==> src/rtl/cnn_pkg.sv <==
// rtl/cnn_pkg.sv - shared constants, types and sizing helpers for the CNN stream stages
// Purpose: common definitions imported by the CNN streaming blocks.
// Contents:
//   CNN_DATA_WIDTH   default pixel word width
//   upsample_factor  repeat count of the nearest-neighbour upsampler (2)
//   cnt_width        width of a counter that indexes n positions (at least 1)
//   rd_state_e       read-side state encoding of the upsampler
package cnn_pkg;

  localparam int CNN_DATA_WIDTH = 32;

  function automatic int upsample_factor();
    return 2;
  endfunction

  function automatic int cnt_width(input int n);
    return (n > 1) ? $clog2(n) : 1;
  endfunction

  typedef enum logic [1:0] {
    RD_IDLE  = 2'd0,
    RD_PASS0 = 2'd1,
    RD_PASS1 = 2'd2
  } rd_state_e;

endpackage

==> src/rtl/cnn_upsample_row_bank.sv <==
// rtl/cnn_upsample_row_bank.sv - ping-pong row storage with bank-full flags
// Purpose: two IMAGE_WIDTH x DATA_WIDTH row banks, one write port, one
// asynchronous read port, and a full flag per bank.
// Ports:
//   clk, rst              clock, asynchronous active-high reset (flags only)
//   wr_req                a pixel is offered for bank wr_bank, column wr_col
//   wr_bank, wr_col       write address
//   wr_data               pixel to store
//   wr_block              offered pixel rejected: its bank is still occupied
//   clr_en, clr_bank      reader releases clr_bank this cycle
//   rd_bank, rd_col       read address
//   rd_data               combinational read data
//   full                  registered bank-full flags
//   full_fwd              full flags including a completion happening this cycle
module cnn_upsample_row_bank
  import cnn_pkg::*;
#(
  parameter int DATA_WIDTH  = CNN_DATA_WIDTH,
  parameter int IMAGE_WIDTH = 4,
  localparam int CW         = cnt_width(IMAGE_WIDTH)
) (
  input  logic                  clk,
  input  logic                  rst,
  input  logic                  wr_req,
  input  logic                  wr_bank,
  input  logic [CW-1:0]         wr_col,
  input  logic [DATA_WIDTH-1:0] wr_data,
  output logic                  wr_block,
  input  logic                  clr_en,
  input  logic                  clr_bank,
  input  logic                  rd_bank,
  input  logic [CW-1:0]         rd_col,
  output logic [DATA_WIDTH-1:0] rd_data,
  output logic [1:0]            full,
  output logic [1:0]            full_fwd
);

  localparam logic [CW-1:0] COL_LAST = CW'(IMAGE_WIDTH - 1);

  logic [DATA_WIDTH-1:0] mem_q [2][IMAGE_WIDTH];
  logic [1:0]            full_q, full_d;
  logic [1:0]            set_vec, clr_vec;
  logic                  wr_acc;

  always_comb begin
    clr_vec = 2'b00;
    if (clr_en) clr_vec[clr_bank] = 1'b1;
    // A bank being released this cycle may already take the next row.
    wr_block = wr_req && full_q[wr_bank] && !clr_vec[wr_bank];
    wr_acc   = wr_req && !wr_block;
    set_vec  = 2'b00;
    if (wr_acc && (wr_col == COL_LAST)) set_vec[wr_bank] = 1'b1;
    full_d   = (full_q & ~clr_vec) | set_vec;
    // Lets the reader chain straight into a bank completing this cycle.
    full_fwd = full_q | set_vec;
  end

  always_ff @(posedge clk or posedge rst) begin
    if (rst) full_q <= 2'b00;
    else     full_q <= full_d;
  end

  always_ff @(posedge clk) begin
    if (wr_acc) mem_q[wr_bank][wr_col] <= wr_data;
  end

  assign rd_data = mem_q[rd_bank][rd_col];
  assign full    = full_q;

endmodule

==> src/rtl/cnn_upsample_2x_nearest.sv <==
// rtl/cnn_upsample_2x_nearest.sv - streaming 2x nearest-neighbour upsampler
// Purpose: takes raster pixels of IMAGE_WIDTH x IMAGE_WIDTH channels and emits
// 2*IMAGE_WIDTH x 2*IMAGE_WIDTH channels; every pixel is doubled horizontally
// and every row is emitted twice (PASS0, PASS1) from a ping-pong row buffer.
// Ports:
//   clk, reset   clock, asynchronous active-high reset
//   valid_in     input pixel strobe
//   in           input pixel, raster order
//   out          upsampled pixel (registered, holds while idle)
//   valid_out    output pixel strobe (registered)
//   last_out     pulse with the final pixel of each output channel
//   overflow     sticky: a pixel arrived for a bank that was still occupied
module cnn_upsample_2x_nearest
  import cnn_pkg::*;
#(
  parameter int DATA_WIDTH  = CNN_DATA_WIDTH,
  parameter int IMAGE_WIDTH = 4
) (
  input  logic                  clk,
  input  logic                  reset,
  input  logic                  valid_in,
  input  logic [DATA_WIDTH-1:0] in,
  output logic [DATA_WIDTH-1:0] out,
  output logic                  valid_out,
  output logic                  last_out,
  output logic                  overflow
);

  localparam int            CW       = cnt_width(IMAGE_WIDTH);
  localparam int            DW       = cnt_width(upsample_factor());
  localparam logic [CW-1:0] COL_LAST = CW'(IMAGE_WIDTH - 1);
  localparam logic [CW-1:0] ROW_LAST = CW'(IMAGE_WIDTH - 1);
  localparam logic [DW-1:0] DUP_LAST = DW'(upsample_factor() - 1);

  rd_state_e state_q, state_d;

  logic [CW-1:0]         wr_col_q, wr_col_d;
  logic                  wr_bank_q, wr_bank_d;
  logic                  overflow_q, overflow_d;
  logic [CW-1:0]         rd_col_q, rd_col_d;
  logic                  rd_bank_q, rd_bank_d;
  logic [DW-1:0]         dup_q, dup_d;
  logic [CW-1:0]         out_row_q, out_row_d;
  logic [DATA_WIDTH-1:0] out_q, out_d;
  logic                  valid_q, valid_d;
  logic                  last_q, last_d;

  logic                  wr_block;
  logic [DATA_WIDTH-1:0] rd_data;
  logic [1:0]            full, full_fwd;
  logic                  active, pass_end, rd_end, nxt_bank;

  cnn_upsample_row_bank #(
    .DATA_WIDTH (DATA_WIDTH),
    .IMAGE_WIDTH(IMAGE_WIDTH)
  ) u_bank (
    .clk     (clk),
    .rst     (reset),
    .wr_req  (valid_in),
    .wr_bank (wr_bank_q),
    .wr_col  (wr_col_q),
    .wr_data (in),
    .wr_block(wr_block),
    .clr_en  (rd_end),
    .clr_bank(rd_bank_q),
    .rd_bank (rd_bank_q),
    .rd_col  (rd_col_q),
    .rd_data (rd_data),
    .full    (full),
    .full_fwd(full_fwd)
  );

  // The first output of a row is emitted in the same cycle IDLE sees the full
  // flag, so a pass spans 2*IMAGE_WIDTH cycles counted from that cycle.
  always_comb begin
    active   = (state_q != RD_IDLE) || full[rd_bank_q];
    pass_end = active && (rd_col_q == COL_LAST) && (dup_q == DUP_LAST);
    rd_end   = pass_end && (state_q == RD_PASS1);
    nxt_bank = ~rd_bank_q;
  end

  // Write side: counters keep advancing on a blocked pixel to hold geometry.
  always_comb begin
    wr_col_d  = wr_col_q;
    wr_bank_d = wr_bank_q;
    if (valid_in) begin
      if (wr_col_q == COL_LAST) begin
        wr_col_d  = '0;
        wr_bank_d = ~wr_bank_q;
      end else begin
        wr_col_d = wr_col_q + CW'(1);
      end
    end
    overflow_d = overflow_q | wr_block;
  end

  always_ff @(posedge clk or posedge reset) begin
    if (reset) state_q <= RD_IDLE;
    else       state_q <= state_d;
  end

  always_comb begin
    state_d = state_q;
    case (state_q)
      RD_IDLE:  if (full[rd_bank_q]) state_d = RD_PASS0;
      RD_PASS0: if (pass_end) state_d = RD_PASS1;
      RD_PASS1: if (pass_end) state_d = full_fwd[nxt_bank] ? RD_PASS0 : RD_IDLE;
      default:  state_d = RD_IDLE;
    endcase
  end

  always_comb begin
    dup_d     = dup_q;
    rd_col_d  = rd_col_q;
    rd_bank_d = rd_bank_q;
    out_row_d = out_row_q;
    out_d     = out_q;
    valid_d   = 1'b0;
    last_d    = 1'b0;
    if (active) begin
      valid_d = 1'b1;
      out_d   = rd_data;
      if (dup_q == DUP_LAST) begin
        dup_d    = '0;
        rd_col_d = (rd_col_q == COL_LAST) ? '0 : rd_col_q + CW'(1);
      end else begin
        dup_d = dup_q + DW'(1);
      end
      if (rd_end) begin
        rd_bank_d = nxt_bank;
        out_row_d = out_row_q + CW'(1);
        last_d    = (out_row_q == ROW_LAST);
      end
    end
  end

  always_ff @(posedge clk or posedge reset) begin
    if (reset) begin
      wr_col_q   <= '0;
      wr_bank_q  <= 1'b0;
      overflow_q <= 1'b0;
      rd_col_q   <= '0;
      rd_bank_q  <= 1'b0;
      dup_q      <= '0;
      out_row_q  <= '0;
      out_q      <= '0;
      valid_q    <= 1'b0;
      last_q     <= 1'b0;
    end else begin
      wr_col_q   <= wr_col_d;
      wr_bank_q  <= wr_bank_d;
      overflow_q <= overflow_d;
      rd_col_q   <= rd_col_d;
      rd_bank_q  <= rd_bank_d;
      dup_q      <= dup_d;
      out_row_q  <= out_row_d;
      out_q      <= out_d;
      valid_q    <= valid_d;
      last_q     <= last_d;
    end
  end

  assign out       = out_q;
  assign valid_out = valid_q;
  assign last_out  = last_q;
  assign overflow  = overflow_q;

endmodule

==> config.mk <==
export PLATFORM = asap7
export DESIGN_NAME = cnn_upsample_2x_nearest
export DESIGN_NICKNAME = d
export VERILOG_FILES = /design/src/rtl/cnn_pkg.sv /design/src/rtl/cnn_upsample_row_bank.sv /design/src/rtl/cnn_upsample_2x_nearest.sv
export SDC_FILE = /design/constraint.sdc
export NUM_CORES = 1
export LEC_CHECK = 0
export ABC_CLOCK_PERIOD_IN_PS = 360
export BUFFER_PORTS_ARGS = -buffer_cell BUFx2_ASAP7_75t_R
export CORE_UTILIZATION = 30
export CORNER = TC
export DETAILED_ROUTE_END_ITERATION = 6
export GPL_ROUTABILITY_DRIVEN = 0
export GPL_TIMING_DRIVEN = 0
export PLACE_DENSITY_LB_ADDON = 0.15
export SLEW_MARGIN = 10
export SYNTH_ARGS = -nofsm -noshare
export SYNTH_HDL_FRONTEND = slang
export SYNTH_SLANG_ARGS = --single-unit
==> constraint.sdc <==
# times in ps, capacitances in fF
create_clock -name clk -period 360 [get_ports clk]
set_input_delay 18 -clock clk [delete_from_list [all_inputs] [get_ports clk]]
set_output_delay 18 -clock clk [all_outputs]
set_load 0.5 [all_outputs]
---- Word-level counts from Yosys, hierarchy flattened ----
Memory sizes are Yosys's and may differ from the RTL's.
Index checks and enable logic that the tools add are counted.
Widths: inputs -> output; s select.
word-level totals
  flip-flop bits (word level) ............. 48
  bits of input ports ..................... 35
  bits in read-only memories .............. 0
  memory bits (writable) .................. 256
  logic and storage cells ................. 93
  memories ................................ 1
  bits in latches ......................... 0
memories
  name          depth  width  rd ports  clocked after Yosys merged registers in  write ports  line                         RTL
  u_bank.mem_q  2      128    1         0                                        1            cnn_upsample_row_bank.sv:40  logic [DATA_WIDTH-1:0] mem_q [2][IMAGE_WIDTH];
operators by class
  shifts and indexed selects .............. 0
  multiply operators ...................... 0
  reduce and logical (&&, ||, !) cells .... 19
  muxes and demuxes ....................... 32
  bitwise operators ....................... 9
  div/mod/pow operators ................... 0
  add/subtract/negate cells ............... 4
  eq/ne operators ......................... 8
  $lt $le $gt $ge ......................... 8
operators with widths
  cell                 count
  $mux 128             1
  $mux 32              3
  $bmux 32 s2          1
  $demux 32 s2         1
  $mux 1               16
  $mux 2               7
  $logic_and 1x1->1    10
  $eq 2x2->1 const B   4
  $add 2x1->2 const B  3
  $ge 3x3->1 const B   2
  $lt 1x2->1 const B   3
  $ne 2x2->1 const B   3
  $not 2->3            2
  $pmux 2 s3           1
  $reduce_and 2->1     3
  $or 2x2->2           2
  $lt 3x1->1 const B   1
  $reduce_and 3->1     1
  $and 2x2->2          1
  $demux 1 s1          2
  $eq 2x1->1 const B   1
  $ge 1x1->1 const B   2
  $logic_not 1->1      2
  $logic_not 2->1      1
  other kinds (6)      7

---- Depth between registers and ports, before layout ----
  word-level depth ........................ 21
  depth in mapped cells ................... 9
  depth with buffers taken out ............ 6

---- Modules after synthesis ----
A second synthesis with hierarchy kept.
second synthesis, totals
  cells, all modules ...................... 1740
  area, all modules ....................... 213.160 µm²
modules (own cells, without submodules)
  module                   instances  cells an instance  area an instance (µm²)
  cnn_upsample_row_bank    1          1545               184.131
  cnn_upsample_2x_nearest  1          195                29.029

---- Least setup slack after synthesis ----
OpenSTA, ideal clock, no wires.
  path kind ............................... register to register
  start ................................... register rd_col_q[0]
  end ..................................... memory u_bank.mem_q[0][100] (netlist bit)
  cell stages (with the launch flop) ...... 9
  slack ................................... 55.6 ps
  clock period less this slack ............ 304.4 ps
  path buffers ............................ 3
  arrival time ............................ 286.9 ps
  path through ............................ DFFASRHQNx1 BUFx6f OR3x2 OR4x1 AO21x1 BUFx6f BUFx12f NAND2x1 OA21x2
between the ends
  word-level cells in the longest chain between the ends .. 13
RTL lines
  what                                        line                            RTL
  start, declared                             cnn_upsample_2x_nearest.sv:40   logic [CW-1:0] rd_col_q, rd_col_d;
  start signal, assigned                      cnn_upsample_2x_nearest.sv:153  rd_col_q <= rd_col_d;
  $eq 2x2->1                                  cnn_upsample_2x_nearest.sv:77   pass_end = active && (rd_col_q == COL_LAST) && (dup_q == DUP_LAST);
  $logic_and 1x1->1 (2 in series)             cnn_upsample_2x_nearest.sv:77
  $logic_and 1x1->1                           cnn_upsample_2x_nearest.sv:78   rd_end = pass_end && (state_q == RD_PASS1);
  $mux 2                                      cnn_upsample_row_bank.sv:47     if (clr_en) clr_vec[clr_bank] = 1'b1;
  $mux 1 (implied by the code) (2 in series)  cnn_upsample_row_bank.sv:49     wr_block = wr_req && full_q[wr_bank] && !clr_vec[wr_bank];
  $logic_not 1->1                             cnn_upsample_row_bank.sv:49
  $logic_and 1x1->1                           cnn_upsample_row_bank.sv:49
  $logic_not 1->1                             cnn_upsample_row_bank.sv:50     wr_acc = wr_req && !wr_block;
  $logic_and 1x1->1                           cnn_upsample_row_bank.sv:50
  $mux 1                                      cnn_upsample_row_bank.sv:64     if (wr_acc) mem_q[wr_bank][wr_col] <= wr_data;
  $mux 128 (implied by the code)              cnn_upsample_row_bank.sv:64
  end, declared                               cnn_upsample_row_bank.sv:40
No other way between the ends. The select of a mux whose other input is x is not followed.

---- Worst setup path in the final report ----
  start ................................... register rd_col_q[0]
  end ..................................... memory u_bank.mem_q[1][85] (netlist bit)
The elaborated chain is that of the path after synthesis.

==> impl_metrics.toml <==
[synthesis]
synthFlopType = "DFFHQNx1"
synth_area_per_cell_um2 = 0.133
seq_area_frac_synth = 0.460
synthArstFlopShare = 0.158
synthCells = 1513
synth_area_um2 = 202
yosysWarningCount = 1
synth.distinct_cells = 26
synth_seq_cells = 304

[global_routing]
grt_util_m3 = 0.161
grt_max_degree = 23
use_m2 = 0.207
grt_pass1_wl_um = 7790
grt_most_used_layer = "M2"
gr-usage-all-layers = 0.0806
grt_use_m4 = 0.0133
first_global_vias = 12700
overflow = 0

[critical_path]
r2r-start = "rd_col_q[0]$_DFFE_PP0P_"
crit_required_ps = 434
crit_fanout = 10
timing.rr.end = "u_bank.mem_q[1][85]$_DFFE_PP_"
reg2reg_depth = 9
reg2reg_slack_ps = 11
cp-end-kind = "register"
arrival_ps = 423
crit_path_start_kind = "register"
critPathKind = "reg -> reg"

[placed_design]
port_buffers = 69
hpwl_um = 3510
place_ws_ps = 19.2
dp.cells = 1869
dpl_cell_area_um2 = 216

[route]
dr_wl_m3_um = 2540
totalWireLength_um = 5390
via_per_inst = 6.89
wl_m2_um = 2500
wire_per_inst_um = 2.64
drc = 0
wl_m4_um = 266
ant_nets = 0
drtPass1Iterations = 4
dr.first_iter.drc_count = 238
vias = 14100

[power]
pwr-share-comb = 0.436
internal_power_mw = 3.64
clkPwrFrac = 0.146
p_sw_frac = 0.327
power.share.sequential = 0.418
p_leak_nw = 203
ir_drop_uv = 5080
powerDensity_nw_per_um2 = 23100
switchingPower_mw = 1.77

[sta]
max_slew_margin = 0.743
setup_ws_ps = 11.1
clock.fmax_mhz = 2870
hold_viol = 0
rsz0062_at_grt = "true"
tightestPinTransition_ps = 82.3
skew_ps = 9.12
setup_viol = 0
layout_min_cycle_time_ps = 349
slew_viol_final = 0
finalCritPeriodShare = 0.969

[floorplan]
die_h_um = 27.9
rows = 95
initial_core_util = 0.304
die-area_um2 = 780
dieWidth_um = 27.9
core_area_um2 = 663
io_pins = 70

[job]
max_cap_viol_count = 0

[clock_network]
cts_sinks = 304
clkTransAtPathRegs_ps = 16
numCtsBuffers = 19
root_buffer = "BUFx8"
h-tree-depth = 1
cts_tree = "done"
clockBufferDepth = 3
insertion_delay_ps = 92

[min_path]
hp-class = "in -> async"

[finish]
nFillCells = 3394
areaGrowthSynthToFinish_pct = 16.1
insertedDiodeCount = 0
stdcell_count = 2041
postLayoutCellArea_um2 = 234
drive_gt1_frac = 0.402
fin_nets = 1826

[outcome]
status = "finished, final reports clean"
[Yosys cell counts, types with 3 or more instances]
cell,number,area (µm²)
NAND2x1,325,28.4
DFFHQNx1,256,74.6
OA21x2,193,19.7
INVx1,175,7.65
OA211x2,127,14.8
AO21x1,107,9.36
NOR2x1,67,5.86
BUFx2,59,4.30
DFFASRHQNx1,48,18.2
OR4x1,40,4.08
AND2x2,39,3.41
BUFx3,21,1.84
BUFx12f,18,4.72
BUFx6f,11,1.60
OR3x1,6,0.525
XNOR2x2,5,0.802
AND3x1,3,0.262
XOR2x2,3,0.481
[what timing repair did]
item                                   in CTS  in global routing
resized for setup                           0                  2
setup endpoints to repair                   0                 13
hold buffers                              135                  0
setup buffers                               0                  4
endpoints found under the hold margin     306                  0
[worst max path at each step]
stage                                 start                             end  cells past startpoint  slack [ps]
CTS                 rd_col_q[0]$_DFFE_PP0P_   u_bank.mem_q[1][85]$_DFFE_PP_                      9           4
detailed placement    rd_bank_q$_DFFE_PP0P_             out[13]$_DFFE_PP0P_                      8          19
global route        rd_col_q[0]$_DFFE_PP0P_   u_bank.mem_q[1][85]$_DFFE_PP_                      9        -0.8
global placement      rd_bank_q$_DFFE_PP0P_             out[22]$_DFFE_PP0P_                      8          20
finish              rd_col_q[0]$_DFFE_PP0P_   u_bank.mem_q[1][85]$_DFFE_PP_                      9          11
floorplan           rd_col_q[0]$_DFFE_PP0P_  u_bank.mem_q[0][100]$_DFFE_PP_                      8          56
[area by class of cell]
type	instances	area (µm²)	area share
Sequential cell	304	92.8	0.396
Multi-Input combinational cell	924	88.8	0.379
Timing Repair Buffer	210	15.9	0.0679
Buffer	109	12.5	0.0532
Inverter	175	7.68	0.0328
Clock buffer	30	7.29	0.0311
Tap cell	238	6.94	0.0296
Tie cell	48	2.10	0.00896
Clock inverter	3	0.306	0.00131
[cells in the final DEF, fill, tap and decap left out, types with 6 or more instances in the layout]
cell type | netlist | final
OR3x1 | 6 | 6
AND2x2 | 39 | 39
NOR2x1 | 67 | 67
DFFASRHQNx1 | 48 | 48
BUFx6f | 11 | 12
BUFx16f | 0 | 18
INVx1 | 175 | 173
OA21x2 | 193 | 193
BUFx2 | 59 | 267
BUFx3 | 21 | 24
OA211x2 | 127 | 127
OR4x1 | 40 | 39
AO21x1 | 107 | 107
BUFx12f | 18 | 18
DFFHQNx1 | 256 | 256
TIEHIx1 | 1 | 48
NAND2x1 | 325 | 325
[flip-flops by register name, indices dropped and copies added (netlist names)]
name and flops:
valid_out 1, wr_col_q 2, dup_q 1, state_q 2, last_out 1, wr_bank_q 1, rd_col_q 2, u_bank.mem_q 256
out 32, out_row_q 2, rd_bank_q 1, u_bank.full 2, overflow 1
[metrics by stage]
stage                util  total power [mW]  hold WS, ps  TNS (ps)
floorplan               -              4.17         26.2         0
global placement    0.325              4.56         56.5         0
detailed placement  0.326              4.57         31.0         0
CTS                 0.353              5.43         5.36         0
global route        0.353              5.61         8.11    -0.766
finish              0.353              5.41         7.60         0
[logic make-up (layout without fill, tap and decap cells)]
group	Yosys count	in the layout	share of synthesized area
buf+inv	284	527	0.0997
flops	304	304	0.460
xor+xnor	8	8	0.00636
simple gates	483	483	0.212
other cells	1	48	0.000217
compound gates	433	433	0.221
[worst max-delay path, cell delays in order (launching register included)]
cell,delay [ps]
DFFASRHQNx1,61
BUFx6f,25
OR3x2,42
OR4x2,59
AO21x1,29
BUFx6f,25
BUFx12f,27
NAND2x1,13
OA21x2,23
BUFx2,17
[power groups by stage]
stage | combinational (mW) | sequential, mW | clock (mW)
final | 2.36 | 2.26 | 0.790
after global routing | 2.49 | 2.29 | 0.830
after global placement | 2.26 | 2.29 | 0
after floorplan | 1.90 | 2.27 | 0
after CTS | 2.37 | 2.26 | 0.801
after detailed placement | 2.27 | 2.30 | 0
[per-layer routing]
metal / share of wire / vias up
M5: 0.016 / 0
M7: 0 / -
M3: 0.47 / 486
M4: 0.049 / 68
M2: 0.46 / 8086
M1: - / 5429
M6: 0 / 0
(Power assumes the default switching activity.)
